==> src/rtl/prefix_sum_stage.sv <==
// rtl/prefix_sum_stage.sv - pipelined Kogge-Stone adder stage, one prefix level per register stage
module prefix_sum_stage #(
  parameter int W = 7
) (
  input  logic         clk,
  input  logic         rst,
  input  logic         in_valid,
  output logic         in_ready,
  input  logic [W-1:0] a_prim,
  input  logic [W-1:0] b_prim,
  output logic         out_valid,
  input  logic         out_ready,
  output logic [W-1:0] sum,
  output logic         cout,
  output logic         busy
);
  localparam int LEVELS = $clog2(W);

  logic         en;
  logic [W-1:0] b_eff;
  logic         v_q [LEVELS];
  logic [W-1:0] g_q [LEVELS];
  logic [W-1:0] p_q [LEVELS];
  logic [W-1:0] x_q [LEVELS];
  logic [W-1:0] g_d [LEVELS];
  logic [W-1:0] p_d [LEVELS];
  logic [W-1:0] g_fin;
  logic [W-1:0] sum_d;

  // One Kogge-Stone level; shifting by d lines up bit i with bit i-d, low d bits pass through.
  function automatic logic [W-1:0] lvl_g(input logic [W-1:0] g, input logic [W-1:0] p, input int d);
    lvl_g = g | (p & (g << d));
  endfunction

  function automatic logic [W-1:0] lvl_p(input logic [W-1:0] p, input int d);
    lvl_p = p & ((p << d) | ~({W{1'b1}} << d));
  endfunction

  assign en       = ~out_valid | out_ready;
  assign in_ready = en;
  // Masking (not dropping) bit 0 keeps an X there from reaching any downstream logic.
  assign b_eff    = {b_prim[W-1:1], b_prim[0] & 1'b0};

  always_comb begin
    g_d[0] = a_prim & b_eff;
    p_d[0] = a_prim | b_eff;
    for (int k = 1; k < LEVELS; k++) begin
      g_d[k] = lvl_g(g_q[k-1], p_q[k-1], 1 << (k - 1));
      p_d[k] = lvl_p(p_q[k-1], 1 << (k - 1));
    end
    g_fin = lvl_g(g_q[LEVELS-1], p_q[LEVELS-1], 1 << (LEVELS - 1));
    sum_d = x_q[LEVELS-1] ^ {g_fin[W-2:0], 1'b0};
  end

  always_ff @(posedge clk) begin
    if (rst) begin
      for (int k = 0; k < LEVELS; k++) begin
        v_q[k] <= 1'b0;
        g_q[k] <= '0;
        p_q[k] <= '0;
        x_q[k] <= '0;
      end
      out_valid <= 1'b0;
      sum       <= '0;
      cout      <= 1'b0;
    end else if (en) begin
      v_q[0] <= in_valid;
      if (in_valid) begin
        g_q[0] <= g_d[0];
        p_q[0] <= p_d[0];
        x_q[0] <= a_prim ^ b_eff;
      end
      for (int k = 1; k < LEVELS; k++) begin
        v_q[k] <= v_q[k-1];
        if (v_q[k-1]) begin
          g_q[k] <= g_d[k];
          p_q[k] <= p_d[k];
          x_q[k] <= x_q[k-1];
        end
      end
      out_valid <= v_q[LEVELS-1];
      if (v_q[LEVELS-1]) begin
        sum  <= sum_d;
        cout <= g_fin[W-1];
      end
    end
  end

  always_comb begin
    busy = out_valid;
    for (int k = 0; k < LEVELS; k++) busy = busy | v_q[k];
  end
endmodule

==> config.mk <==
export PLATFORM = asap7
export DESIGN_NAME = prefix_sum_stage
export DESIGN_NICKNAME = d
export VERILOG_FILES = /design/src/rtl/prefix_sum_stage.sv
export SDC_FILE = /design/constraint.sdc
export NUM_CORES = 1
export LEC_CHECK = 0
export BUFFER_PORTS_ARGS = -buffer_cell BUFx2_ASAP7_75t_R
export CAP_MARGIN = 20
export CORE_MARGIN = 1.5
export CORE_UTILIZATION = 58
export CORNER = TC
export DETAILED_ROUTE_END_ITERATION = 8
export GPL_TIMING_DRIVEN = 0
export PLACE_DENSITY = 0.8
export SLEW_MARGIN = 10
export SYNTH_ARGS = -nofsm -noshare
export SYNTH_HDL_FRONTEND = slang
export SYNTH_SLANG_ARGS = --single-unit
==> constraint.sdc <==
# times in ps, capacitances in fF
create_clock -name clk -period 280 [get_ports clk]
set_clock_uncertainty 10 [all_clocks]
set_input_delay 14 -clock clk [delete_from_list [all_inputs] [get_ports clk]]
set_output_delay 14 -clock clk [all_outputs]
set_load 2 [all_outputs]
==> asap7_excerpts/config.mk <==
# From asap7/config.mk (excerpt)
# The design's config.mk overrides what is set with ?=.
export DONT_USE_CELLS          = *x1p*_ASAP7* *xp*_ASAP7*
export DONT_USE_CELLS          += SDF* ICG*
export PLACE_DENSITY ?= 0.60
export MIN_ROUTING_LAYER       ?= M2
export MIN_CLK_ROUTING_LAYER   ?= M4
export MAX_ROUTING_LAYER       ?= M7
==> asap7_excerpts/tech.lef <==
# From asap7/lef/asap7_tech_1x_201209.lef (excerpt)
LAYER M1
  TYPE ROUTING ;
  DIRECTION VERTICAL ;
  PITCH 0.036 ;
  WIDTH 0.018 ;
END M1
LAYER M2
  TYPE ROUTING ;
  DIRECTION HORIZONTAL ;
  WIDTH 0.018 ;
  PITCH 0.045 0.036 ;
END M2
LAYER M3
  TYPE ROUTING ;
  DIRECTION VERTICAL ;
  PITCH 0.036 ;
  WIDTH 0.018 ;
END M3
LAYER M4
  TYPE ROUTING ;
  DIRECTION HORIZONTAL ;
  PITCH 0.048 ;
  WIDTH 0.024 ;
END M4
LAYER M5
  TYPE ROUTING ;
  DIRECTION VERTICAL ;
  PITCH 0.048 ;
  WIDTH 0.024 ;
END M5
LAYER M6
  TYPE ROUTING ;
  DIRECTION HORIZONTAL ;
  PITCH 0.064 ;
  WIDTH 0.032 ;
END M6
LAYER M7
  TYPE ROUTING ;
  DIRECTION VERTICAL ;
  PITCH 0.064 ;
  WIDTH 0.032 ;
  TYPE ROUTING ;
  DIRECTION VERTICAL ;
END M7
# From asap7/lef/asap7sc7p5t_28_R_1x_220121a.lef (excerpt)
SITE asap7sc7p5t
  CLASS CORE ;
  SIZE 0.054 BY 0.270 ;
END asap7sc7p5t
==> asap7_excerpts/setRC.tcl <==
# From asap7/setRC.tcl (excerpt)
# kohm/um and fF/um, for estimates until the routed wires are extracted.
set_layer_rc -layer M2 -resistance 4.62311E-02 -capacitance 1.84542E-01
set_layer_rc -layer M3 -resistance 3.63251E-02 -capacitance 1.53955E-01
set_layer_rc -layer M4 -resistance 2.03083E-02 -capacitance 1.89434E-01
set_layer_rc -layer M5 -resistance 1.93005E-02 -capacitance 1.71593E-01
set_layer_rc -layer M6 -resistance 1.18619E-02 -capacitance 1.76146E-01
set_layer_rc -layer M7 -resistance 1.25311E-02 -capacitance 1.47030E-01
set_wire_rc -signal -resistance 3.23151E-02 -capacitance 1.73323E-01
set_wire_rc -clock -resistance 5.13971E-02 -capacitance 1.44549E-01
==> asap7_excerpts/cells.lib <==
/* Excerpt of the cell library that the flow read, with its values unchanged. Cells: for some kinds
   of gate, the type with the most total area after synthesis (run 1). Some cells of the worst setup
   path after synthesis (run 1) are included. Delay tables are given for some arcs of that path. All
   files have the units and conditions of the first. Everything else is left out. */
/* asap7/lib/NLDM/asap7sc7p5t_INVBUF_RVT_TT_nldm_220122.lib.gz */
library (asap7sc7p5t_INVBUF_RVT_TT_nldm_211120) {
  delay_model : table_lookup;
  capacitive_load_unit (1,ff);
  leakage_power_unit : "1pW";
  time_unit : "1ps";
  voltage_unit : "1V";
  input_threshold_pct_fall : 50;
  input_threshold_pct_rise : 50;
  nom_temperature : 25;
  nom_voltage : 0.7;
  output_threshold_pct_fall : 50;
  output_threshold_pct_rise : 50;
  slew_lower_threshold_pct_fall : 10;
  slew_lower_threshold_pct_rise : 10;
  slew_upper_threshold_pct_fall : 90;
  slew_upper_threshold_pct_rise : 90;
  operating_conditions (PVT_0P7V_25C) {
    process : 1;
    temperature : 25;
    voltage : 0.7;
  }
  lu_table_template (delay_template_7x7_x1) {
    variable_1 : input_net_transition;
    variable_2 : total_output_net_capacitance;
  }
  cell (BUFx2_ASAP7_75t_R) {
    area : 0.0729;
    leakage_power () {
      value : 136.426;
    }
    pin (Y) {
      direction : output;
      function : "A";
    }
    pin (A) {
      direction : input;
      capacitance : 0.534279;
    }
  }
  cell (BUFx6f_ASAP7_75t_R) {
    area : 0.1458;
    pin (Y) {
      direction : output;
      function : "A";
      timing () {
        related_pin : "A";
        timing_sense : positive_unate;
        timing_type : combinational;
        cell_fall (delay_template_7x7_x1) {
          index_1 ("5, 10, 20, 40, 80, 160, 320");
          index_2 ("2.88, 5.76, 11.52, 23.04, 46.08, 92.16, 184.32");
          values ( \
            "15.8558, 18.1043, 21.8641, 28.5753, 41.4033, 66.7055, 117.228", \
            "17.6858, 19.9362, 23.7036, 30.4251, 43.2495, 68.5685, 119.083", \
            "21.2604, 23.4789, 27.2467, 33.9522, 46.7578, 72.028, 122.543", \
            "27.2737, 29.6023, 33.501, 40.2615, 53.0502, 78.4474, 128.971", \
            "35.5785, 38.1133, 42.1747, 49.1103, 61.9839, 87.2891, 137.748", \
            "46.8189, 49.6562, 54.0969, 61.3466, 74.2953, 99.6163, 150.213", \
            "62.2754, 65.5446, 70.569, 78.3292, 91.6669, 116.761, 167" \
          );
        }
      }
    }
    pin (A) {
      direction : input;
      capacitance : 1.20287;
    }
  }
}
/* asap7/lib/NLDM/asap7sc7p5t_OA_RVT_TT_nldm_211120.lib.gz */
library (asap7sc7p5t_OA_RVT_TT_nldm_211120) {
  cell (OAI22x1_ASAP7_75t_R) {
    area : 0.1458;
    leakage_power () {
      value : 175.944;
    }
    pin (Y) {
      direction : output;
      function : "(!A1 * !A2) + (!B1 * !B2)";
    }
    pin (A1) {
      direction : input;
      capacitance : 1.07027;
    }
    pin (A2) {
      direction : input;
      capacitance : 1.2082;
    }
    pin (B1) {
      direction : input;
      capacitance : 0.978748;
    }
    pin (B2) {
      direction : input;
      capacitance : 1.12179;
    }
  }
}
/* asap7/lib/NLDM/asap7sc7p5t_SEQ_RVT_TT_nldm_220123.lib */
library (asap7sc7p5t_SEQ_RVT_TT_nldm_220123) {
  cell (DFFHQNx1_ASAP7_75t_R) {
    area : 0.2916;
    leakage_power () {
      value : 229.737;
    }
    pin (QN) {
      direction : output;
      function : "IQN";
    }
    pin (CLK) {
      direction : input;
      capacitance : 0.474736;
    }
    pin (D) {
      direction : input;
      capacitance : 0.558822;
    }
    ff (IQN,IQNN) {
      clocked_on : "CLK";
      next_state : "!D";
    }
  }
}
/* asap7/lib/NLDM/asap7sc7p5t_SIMPLE_RVT_TT_nldm_211120.lib.gz */
library (asap7sc7p5t_SIMPLE_RVT_TT_nldm_211120) {
  lu_table_template (delay_template_7x7_x1) {
    variable_1 : input_net_transition;
    variable_2 : total_output_net_capacitance;
  }
  cell (NOR2x2_ASAP7_75t_R) {
    area : 0.1458;
    pin (Y) {
      direction : output;
      function : "(!A * !B)";
      timing () {
        related_pin : "A";
        timing_sense : negative_unate;
        timing_type : combinational;
        cell_rise (delay_template_7x7_x1) {
          index_1 ("5, 10, 20, 40, 80, 160, 320");
          index_2 ("1.44, 2.88, 5.76, 11.52, 23.04, 46.08, 92.16");
          values ( \
            "9.42473, 12.3153, 18.0024, 29.2776, 51.7681, 96.7169, 186.599", \
            "10.9319, 13.8412, 19.5567, 30.8409, 53.3391, 98.3042, 188.183", \
            "13.3093, 16.5588, 22.3175, 33.6461, 56.1678, 101.148, 191.059", \
            "16.4824, 20.3832, 27.1956, 38.9716, 61.5099, 106.616, 196.553", \
            "20.5685, 25.7308, 34.2541, 48.2989, 72.3096, 117.356, 207.345", \
            "25.0246, 32.1889, 43.6669, 61.4673, 90.4907, 138.681, 228.939", \
            "29.5983, 39.4457, 55.1439, 79.2723, 115.73, 174.693, 270.315" \
          );
        }
      }
    }
    pin (A) {
      direction : input;
      capacitance : 1.93079;
    }
    pin (B) {
      direction : input;
      capacitance : 2.05083;
    }
  }
  cell (OR4x1_ASAP7_75t_R) {
    area : 0.10206;
    leakage_power () {
      value : 88.8269;
    }
    pin (Y) {
      direction : output;
      function : "(A) + (B) + (C) + (D)";
    }
    pin (A) {
      direction : input;
      capacitance : 0.596175;
    }
    pin (B) {
      direction : input;
      capacitance : 0.551855;
    }
    pin (C) {
      direction : input;
      capacitance : 0.547777;
    }
    pin (D) {
      direction : input;
      capacitance : 0.567232;
    }
  }
  cell (XOR2x2_ASAP7_75t_R) {
    area : 0.16038;
    leakage_power () {
      value : 239.295;
    }
    pin (Y) {
      direction : output;
      function : "(A * !B) + (!A * B)";
    }
    pin (A) {
      direction : input;
      capacitance : 0.920837;
    }
    pin (B) {
      direction : input;
      capacitance : 0.972031;
    }
  }
}
### Use of the excerpt's cells after synthesis (run 1)

Cells by type:

| library cell | number | area (µm²) |
|---|---|---|
| DFFHQNx1 | 62 | 18.079 |
| OAI22x1 | 18 | 2.624 |
| OR4x1 | 19 | 1.939 |
| XOR2x2 | 8 | 1.283 |
| BUFx2 | 14 | 1.021 |
| BUFx6f | 2 | 0.292 |
| NOR2x2 | 1 | 0.146 |
| other types (20) | 131 | 12.247 |
| total | 255 | 37.631 |

### Cell delays on the worst setup path before layout (run 1)

No wires, ideal clock.

| launch | value |
|---|---|
| path kind | register -> register |
| launch clock arrival | 0.0 ps |

Arc by arc:

| library cell | pins | transitions | slew at the input (ps) | output load (fF) | arc delay (ps) | output arrival (ps) |
|---|---|---|---|---|---|---|
| DFFHQNx1 | CLK->QN | rise->fall | 0.0 | 3.11 | 58.2 | 58.2 |
| NOR2x2 | A->Y | fall->rise | 36.4 | 5.36 | 25.4 | 83.6 |
| INVx2 | A->Y | rise->fall | 31.0 | 3.21 | 16.0 | 99.6 |
| AO21x1 | A2->Y | fall->fall | 17.7 | 0.63 | 22.3 | 121.9 |
| BUFx3 | A->Y | fall->fall | 9.5 | 7.23 | 25.9 | 147.7 |
| BUFx6f | A->Y | fall->fall | 20.7 | 9.78 | 26.3 | 174.1 |
| OAI22x1 | A2->Y | fall->rise | 15.9 | 0.56 | 12.8 | 186.8 |

| at the end point | value |
|---|---|
| arrival | 186.8 ps |
| data required time | 248.4 ps |
| setup slack | 61.6 ps |

==> out/metrics.csv, run 1 <==
metric,value,unit
Area contributors post-synth,"DFFHQNx1 (48%), OAI22x1 (7.0%), OAI21x1 (5.9%)",
drt pass-1 iters,6,
Syn Nets,273,
initial core utilization,60.1,%
routed wire length,751,µm
CTS sink cnt,62,
Reg area,18.1,µm²
Static Leak,0.0406,µW
max-slew violations,0,
"commonest non-fill, non-tap cell in the layout",BUFx2,
cell taking the most area after synthesis,DFFHQNx1,
DR top layer,M5,
H-Tree Depth,3,
mean number of vias per cell,6.82,
TritonCTS clock tree,done,
clk buf depth,2,
final setup vio count,0,
area of the multi-input gates,17.0,µm²
placed cell areas,41.3,µm²
clock power share,29.6,%
r2r setup slk,18,ps
pin count of the biggest net entering global routing,11,
post-placement setup slack,45.5,ps
"Top FF cell, synth",DFFHQNx1,
crit-path max FO,10,
Crit Reg-Reg Endpoint,x_q[0][0],
"Avg Cell Area, Syn",0.148,µm²
sw frac,27.1,%
Setup crit end,busy,
Routed Antenna Nets,0,
Seq cells post-synth,62,
"Min Clock Period, post-route",268,ps
first-pass GRT wire length,1.21,mm
critical path arrival,244,ps
NumNets Final,355,
Post-Layout Cell Count,399,
Combinational Power Share,14.1,%
share of layout cells above drive strength 1,44.6,%
Switching Power,136,µW
Site Rows,29,
"Seq/Total Area, Yosys",48.0,%
"Reg clk slew, reported paths",32,ps
via count,2723,
Inst Count DP,340,
Area Overhead vs Synth,21.7,%
Seq pwr share,56.3,%
"Distinct cells, synth",27,
chip width,11.1,µm
top cell type's share of synthesized area,48.0,%
wire per inst,1.88,µm
Post-synth ARST share,0,%
GRT Total Usage,7.77,%
vias in the first global route,2625,
post-route cell area,45.8,µm²
Max Cap Viol,0,
Startpoint Class,register,
relative slew slack,68.0,%
cells after synthesis,255,
PwrDens,11000,nW/µm²
"commonest non-fill, non-tap cells in the layout","BUFx2 (92), DFFHQNx1 (62), INVx1 (23), OAI21x1 (19), OR4x1 (19)",
clk root buf,BUFx2,
sum of negative setup slack,0,ps
f_max,3730,MHz
number of fill cells in the layout,297,
WP data required,256,ps
io pins,29,
Detailed Place HPWL,511,µm
depth of the worst register-to-register path,7,
clock latency on the worst-skew pair,63,ps
core area,62.6,µm²
full die area,122,µm²
CTS buffer count,9,
ANT cells,0,
VDD IR-drop max,0.00265,V
Post-route DRC,0,
Syn. warnings,1,
critical path type,reg -> out,
worst reg2reg startpoint,out_valid,
DR iter-0 viols,72,
post-synthesis cell area,37.6,µm²
Setup crit start,v_q[0][0],
wl on M2,273,µm
P_int,366,µW
worst slew pin tran,102,ps
Tcrit/Tclk final,95.7,%
GRT Residual Overflow,0,
Die Y,11.1,µm
CP endpoint kind,output pin,
port buffer count,27,
WL M3,370,µm
final setup margin,12.1,ps
GP Congestion,0.546,
worst min path class,in -> reg,
status,finished clean,
routed wl M4,73,µm
Fin. Hold Viols,0,
-- how the worst min path moves through the flow --
stage                     startpoint        end  slack [ps]  cells after the start
final                      a_prim[4]  x_q[0][4]           2                      4
after global routing       a_prim[4]  x_q[0][4]        0.04                      4
after CTS                  a_prim[5]  g_q[0][5]        0.02                      4
after detailed placement   b_prim[6]  p_q[0][6]          33                      3
after global placement     b_prim[6]  p_q[0][6]          33                      3
after floorplan            b_prim[6]  p_q[0][6]          11                      2
-- final cells by class --
class | count | share of cell area, %
tap | 58 | 3.69
inverter | 24 | 2.32
multi-input combinational | 151 | 37.1
sequential | 62 | 39.5
clock buffer | 12 | 2.20
buffer | 18 | 3.31
timing repair buffer | 71 | 11.4
clock inverter | 3 | 0.478
-- cell usage after synthesis, types with 2 or more instances --
| library cell | number |
|---|---|
| AND2x2 | 4 |
| AND4x1 | 2 |
| AND5x1 | 3 |
| AO21x1 | 11 |
| AO32x1 | 3 |
| BUFx2 | 14 |
| BUFx3 | 2 |
| BUFx6f | 2 |
| DFFHQNx1 | 62 |
| INVx1 | 23 |
| NAND2x1 | 3 |
| NOR2x1 | 10 |
| OA211x2 | 13 |
| OA21x2 | 16 |
| OAI21x1 | 19 |
| OAI22x1 | 18 |
| OR2x2 | 2 |
| OR3x1 | 9 |
| OR4x1 | 19 |
| OR5x1 | 4 |
| XNOR2x2 | 3 |
| XOR2x2 | 8 |
-- per-layer routing --
layer | up-vias | track usage [%]
M7 | - | 0
M6 | 0 | 0
M5 | 0 | 3.91
M4 | 34 | 2.71
M3 | 166 | 15.9
M2 | 1441 | 15.4
M1 | 1082 | -
-- power by group through the flow --
stage	clock network [µW]	logic, µW	registers (µW)
floorplan	0	45.4	293
global placement	0	58.3	294
detailed placement	0	59.0	294
CTS	149	68.4	283
global route	157	74.1	284
finish	149	71.1	283
-- repair_timing --
| item | 4_1_cts | 5_1_grt |
|---|---|---|
| setup endpoints to repair | 0 | 2 |
| hold buffers | 39 | 3 |
| resized for setup | 0 | 1 |
| setup buffers | 0 | 2 |
| hold endpoints to repair | 25 | 2 |
-- cell families (layout without fill, tap and decap cells) --
logic type,after synthesis,count (layout),synth area share [%]
xor gates and xnor gates,11,11,4.69
AOI/OAI and AO/OA,82,82,25.5
DFF,62,62,48.0
and+or+nand+nor,58,58,15.0
buffers and inverters,42,128,6.78
-- worst max-delay path, stage by stage, from the launching register on --
cell	delay, ps
DFFHQNx1	71
BUFx2	42
AND4x1	36
INVx1	9
BUFx2	21
-- stage by stage --
step | total power (µW) | util (%) | hold WS [ps]
floorplan | 338 | - | 11.1
global placement | 353 | 66.0 | 33.1
detailed placement | 353 | 66.0 | 33.2
CTS | 500 | 72.5 | 0.0181
global route | 515 | 73.2 | 0.0365
finish | 503 | 73.2 | 1.53
-- flip-flops by register name, summed over array words and instances (netlist names) --
| register | cells |
|---|---|
| p_q | 11 |
| v_q | 3 |
| g_q | 18 |
| cout | 1 |
| out_valid | 1 |
| sum | 7 |
| x_q | 21 |
(Power assumes the default switching activity.)
==> inputs of run 2 (changes only) <==
--- a/config.mk
+++ b/config.mk
@@ -12,6 +12,7 @@
 export CORNER = TC
 export DETAILED_ROUTE_END_ITERATION = 8
 export GPL_TIMING_DRIVEN = 0
+export HOLD_SLACK_MARGIN = 12.0
 export PLACE_DENSITY = 0.8
 export SLEW_MARGIN = 10
 export SYNTH_ARGS = -nofsm -noshare
==> out/metrics.csv, run 2 (same netlist as run 1, synthesis figures left out) <==
metric,value,unit,change
Detailed Place HPWL,511,µm,unchanged
drt pass-1 iters,4,,-2
Post-Layout Cell Count,413,,+3.5%
via count,2762,,+1.4%
pin count of the biggest net entering global routing,11,,unchanged
port buffer count,27,,unchanged
mean number of vias per cell,6.69,,-2.0%
critical path arrival,244,ps,about the same
"most used cell, CP",BUFx2,,
max FFs per register,21,,unchanged
worst slew pin tran,70.7,ps,-31.8 ps
clk root buf,BUFx2,,
clock power share,29.4,%,-0.2 points
wire per inst,1.90,µm,+0.86%
clock latency on the worst-skew pair,63,ps,about the same
status,finished clean,,
unrepaired setup endpoints after global routing,no,,
f_max,3730,MHz,-0.17%
PwrDens,10800,nW/µm²,-1.2%
Die Y,11.1,µm,unchanged
Switching Power,139,µW,+1.7%
ANT cells,0,,unchanged
WP data required,256,ps,about the same
"commonest non-fill, non-tap cells in the layout","BUFx2 (105), DFFHQNx1 (62), INVx1 (23), OAI21x1 (19), OR4x1 (19)",,
final setup margin,11.7,ps,-0.457 ps
share of layout cells above drive strength 1,46.8,%,+2.2 points
Max Cap Viol,0,,unchanged
Routed Antenna Nets,0,,unchanged
"Min Clock Period, post-route",268,ps,+0.457 ps
GRT Total Usage,7.98,%,+0.21 points
H-Tree Depth,3,,unchanged
final core area utilization,74.8,%,+1.7 points
chip width,11.1,µm,unchanged
Post-route DRC,0,,unchanged
worst min path class,in -> reg,,
NumNets Final,369,,+3.9%
Startpoint Class,register,,
critical path type,reg -> out,,
"commonest non-fill, non-tap cell in the layout",BUFx2,,
TritonCTS clock tree,done,,
Site Rows,29,,unchanged
relative slew slack,77.9,%,+9.9 points
CP Cell Sequence,BUFx2 > AND4x1 > INVx1 > BUFx2,,
CP endpoint kind,output pin,,
initial core utilization,60.1,%,unchanged
io pins,29,,unchanged
Area Overhead vs Synth,24.4,%,
Inst Count DP,340,,unchanged
routed wire length,784,µm,+4.4%
max-slew violations,0,,unchanged
full die area,122,µm²,unchanged
Tcrit/Tclk final,95.8,%,+0.16 points
Seq pwr share,55.7,%,-0.6 points
CTS buffer count,9,,unchanged
crit-path max FO,10,,unchanged
"slowest stage delay, CP",72,ps,about the same
GP Congestion,0.546,,unchanged
CTS sink cnt,62,,unchanged
post-placement setup slack,45.5,ps,unchanged
Largest Register,x_q,,
Static Leak,0.0419,µW,+3.2%
first-pass GRT wire length,1.24,mm,+1.9%
DR iter-0 viols,68,,-5.6%
r2r setup slk,21,ps,+3 ps
Pwr Total,508,µW,+1.0%
"slowest stage cell, crit path",DFFHQNx1,,
Fin. Hold Viols,0,,unchanged
final setup vio count,0,,unchanged
largest registers,"x_q: 21 flops, g_q: 18 flops, p_q: 11 flops",,
sw frac,27.3,%,+0.19 points
sum of negative setup slack,0,ps,unchanged
GRT Residual Overflow,0,,unchanged
vias in the first global route,2658,,+1.3%
core area,62.6,µm²,unchanged
Combinational Power Share,14.8,%,+0.7 points
clk buf depth,2,,unchanged
"Reg clk slew, reported paths",33,ps,about the same
P_int,369,µW,+0.74%
VDD IR-drop max,0.00258,V,-2.6%
-- run 2: cell types whose count changed in the layout (fill, tap and decap cells not counted) --
cell | before | now
BUFx2 | 92 | 105
BUFx3 | 3 | 4
-- run 2: area by class of cell --
class	instances	area, µm²
clock inverter	3	0.219
multi-input combinational	151	17.0
fill	286	15.8
inverter	24	1.06
tap	58	1.69
buffer	18	1.52
sequential	62	18.1
clock buffer	12	1.01
timing repair buffer	85	6.24
-- run 2: path summary, 6_finish.rpt --
kind                                 start          to  depth (start not counted)
worst max-delay path             v_q[0][0]        busy                          4
worst min-delay path             b_prim[3]   x_q[0][3]                          5
worst max register to register   out_valid   x_q[0][0]                          7
worst min register to register  x_q[0][11]  x_q[0][11]                          1
-- run 2: timing repair --
item / in CTS / in global routing
hold buffers: 50 / 5
endpoints found under the setup margin: 0 / 2
gates resized for setup: 0 / 1
endpoints found under the hold margin: 36 / 4
setup buffers: 0 / 3
-- run 2: per-layer routing --
| metal | part of all wire [%] | routed length [µm] | GRT usage [%] | vias up |
|---|---|---|---|---|
| M1 | - | - | - | 1110 |
| M2 | 36 | 283 | 15.8 | 1467 |
| M3 | 51 | 399 | 16.6 | 165 |
| M4 | 9.7 | 76 | 2.74 | 20 |
| M5 | 3.2 | 25 | 3.78 | 0 |
| M6 | 0 | 0 | 0 | 0 |
| M7 | 0 | 0 | 0 | - |
-- run 2: per-stage QoR --
stage / hold WS, ps / cell area [µm²]
6_report: 17.4 / 46.8
5_1_grt: 14.1 / 46.8
4_1_cts: 14.0 / 46.2
3_5_place_dp: 33.2 / 41.3
3_3_place_gp: 33.1 / 41.3
2_1_floorplan: 11.1 / 37.6
-- run 2: power by group through the flow --
| stage | Combinational [µW] | Sequential (µW) | Clock (µW) |
|---|---|---|---|
| 5_1_grt | 78.1 | 283 | 158 |
| 6_report | 75.2 | 283 | 149 |
| 4_1_cts | 71.3 | 283 | 149 |
| 2_1_floorplan | 45.4 | 293 | 0 |
| 3_5_place_dp | 59.0 | 294 | 0 |
| 3_3_place_gp | 58.3 | 294 | 0 |
-- run 2: critical path: cells and delay by family (launching register included) --
kind          cells  cell delay (ps)
flops             1               72
buf+inv           3               71
simple gates      1               36
==> inputs of run 3 (changes only) <==
--- a/config.mk
+++ b/config.mk
@@ -8,12 +8,14 @@
 export BUFFER_PORTS_ARGS = -buffer_cell BUFx2_ASAP7_75t_R
 export CAP_MARGIN = 20
 export CORE_MARGIN = 1.5
-export CORE_UTILIZATION = 58
+export CORE_UTILIZATION = 60
 export CORNER = TC
+export CTS_BUF_LIST = BUFx4_ASAP7_75t_R
 export DETAILED_ROUTE_END_ITERATION = 8
 export GPL_TIMING_DRIVEN = 0
-export HOLD_SLACK_MARGIN = 12.0
-export PLACE_DENSITY = 0.8
+export HOLD_SLACK_MARGIN = 2.0
+export MAX_ROUTING_LAYER = M5
+export PLACE_DENSITY = 0.82
 export SLEW_MARGIN = 10
 export SYNTH_ARGS = -nofsm -noshare
 export SYNTH_HDL_FRONTEND = slang
==> out/metrics.csv, run 3 (same netlist as run 1, synthesis figures left out) <==
metric,value,unit,change
PwrDens,11500,nW/µm²,+6.3%
"Reg clk slew, reported paths",22,ps,-11 ps
Routed Antenna Nets,0,,unchanged
clk buf depth,2,,unchanged
f_max,3760,MHz,+0.94%
# resized after CTS,0,,unchanged
Combinational Power Share,13.1,%,-1.7 points
worst min path class,in -> reg,,
final setup vio count,0,,unchanged
post-placement setup slack,41.0,ps,-4.54 ps
min-delay src,rst,,
DR iter-0 viols,77,,+13%
WP data required,256,ps,about the same
Static Leak,0.0408,µW,-2.7%
drt pass-1 iters,2,,-2
unrepaired setup endpoints after global routing,no,,
Largest Register,x_q,,
Max Cap Viol,0,,unchanged
GRT Total Usage,9.67,%,+1.7 points
wire per inst,1.82,µm,-3.9%
Seq pwr share,54.1,%,-1.6 points
Site Rows,28,,-3.4%
Detailed Place HPWL,499,µm,-2.4%
mean number of vias per cell,6.85,,+2.5%
Fin. Hold Viols,0,,unchanged
VDD IR-drop max,0.00286,V,+11%
routed wire length,715,µm,-8.8%
largest registers,"x_q: 21 flops, g_q: 18 flops, p_q: 11 flops",,
Tcrit/Tclk final,94.9,%,-0.89 points
io pins,29,,unchanged
relative slew slack,67.1,%,-11 points
number of fill cells in the layout,259,,-9.4%
share of layout cells above drive strength 1,43.8,%,-3.0 points
Die Y,10.9,µm,-1.2%
pin count of the biggest net entering global routing,12,,+1
ANT cells,0,,unchanged
GRT Residual Overflow,0,,unchanged
critical path arrival,242,ps,-3 ps
port buffer count,27,,unchanged
CP endpoint kind,output pin,,
core area,59.6,µm²,-4.8%
status,finished clean,,
hold depth,5,,unchanged
"commonest non-fill, non-tap cells in the layout","BUFx2 (76), DFFHQNx1 (62), INVx1 (23), OAI21x1 (19), OR4x1 (19)",,
sum of negative setup slack,0,ps,unchanged
worst min-delay path endpoint,p_q[0][10],,
area of the multi-input gates,17.0,µm²,unchanged
Switching Power,142,µW,+2.7%
P_int,383,µW,+3.7%
GP Congestion,0.595,,+9.0%
Area Overhead vs Synth,21.0,%,
TritonCTS clock tree,done,,
CTS buffer count,9,,unchanged
chip width,10.9,µm,-1.2%
full die area,119,µm²,-2.4%
vias in the first global route,2527,,-4.9%
via count,2687,,-2.7%
max FFs per register,21,,unchanged
crit-path max FO,10,,unchanged
r2r setup slk,30,ps,+9 ps
"commonest non-fill, non-tap cell in the layout",BUFx2,,
initial core utilization,63.1,%,+3.0 points
NumNets Final,349,,-5.4%
critical path type,reg -> out,,
sw frac,27.1,%,-0.18 points
worst slew pin tran,105,ps,+34.5 ps
max-slew violations,0,,unchanged
clock power share,32.9,%,+3.5 points
final setup margin,14.2,ps,+2.50 ps
H-Tree Depth,3,,unchanged
Crit Reg-Reg Endpoint,x_q[0][0],,
Reg area,18.1,µm²,unchanged
worst reg2reg startpoint,out_valid,,
clk root buf,BUFx4,,
CTS sink cnt,62,,unchanged
Post-route DRC,0,,unchanged
Startpoint Class,register,,
clock latency on the worst-skew pair,61,ps,-2 ps
first-pass GRT wire length,1.16,mm,-6.6%
"Min Clock Period, post-route",266,ps,-2.50 ps
depth of the worst register-to-register path,6,,-1
-- run 3: worst max-delay path, stage by stage (launching register included) --
cell,delay (ps)
DFFHQNx1,71
BUFx2,43
AND4x1,36
INVx1,9
BUFx2,21
-- run 3: how the worst max path moves through the flow --
| stage | startpoint | end | slack, ps |
|---|---|---|---|
| after global routing | v_q[0][0] | busy | 9 |
| after global placement | out_valid | x_q[0][20] | 43 |
| after detailed placement | out_valid | x_q[0][15] | 41 |
| after floorplan | out_valid | g_q[0][19] | 62 |
| after CTS | out_valid | in_ready | 7 |
| final | v_q[0][0] | busy | 14 |
-- run 3: timing repair --
item | in CTS | in global routing
endpoints found under the hold margin | 25 | 1
hold buffers | 33 | 2
setup endpoints to repair | 0 | 1
setup buffers | 0 | 3
-- run 3: layout make-up --
class	count	share of cell area (%)
clock buffers	10	2.24
clock inverters	6	1.02
repair buffers	65	10.5
inverters	24	2.34
flip-flops and latches	62	39.7
multi-input cells	151	37.3
plain buffers	18	3.27
well taps	56	3.59
-- run 3: metrics by stage --
stage	cells	total power (µW)	instance area, µm²	utilization, %	hold WS, ps
5_1_grt	392	536	45.5	76.4	4.84
3_3_place_gp	338	352	41.2	69.2	32.7
4_1_cts	387	524	45.1	75.7	2.54
2_1_floorplan	255	338	37.6	-	11.1
3_5_place_dp	338	353	41.2	69.2	33.2
6_report	392	525	45.5	76.4	5.63
-- run 3: per-layer routing --
| metal | global-route usage, % | vias to the layer above | share of wire [%] | routed length (µm) |
|---|---|---|---|---|
| M1 | - | 1071 | - | - |
| M2 | 15.2 | 1472 | 38 | 274 |
| M3 | 16.0 | 125 | 52 | 372 |
| M4 | 2.09 | 19 | 7.0 | 50 |
| M5 | 2.57 | 0 | 2.4 | 17 |
| M6 | - | 0 | 0 | 0 |
| M7 | - | - | 0 | 0 |
-- run 3: power by group through the flow --
| stage | combinational (µW) | sequential [µW] | clock [µW] |
|---|---|---|---|
| 2_1_floorplan | 45.4 | 293 | 0 |
| 3_3_place_gp | 58.0 | 294 | 0 |
| 3_5_place_dp | 58.6 | 295 | 0 |
| 4_1_cts | 66.8 | 284 | 173 |
| 5_1_grt | 71.4 | 284 | 181 |
| 6_report | 68.6 | 284 | 173 |
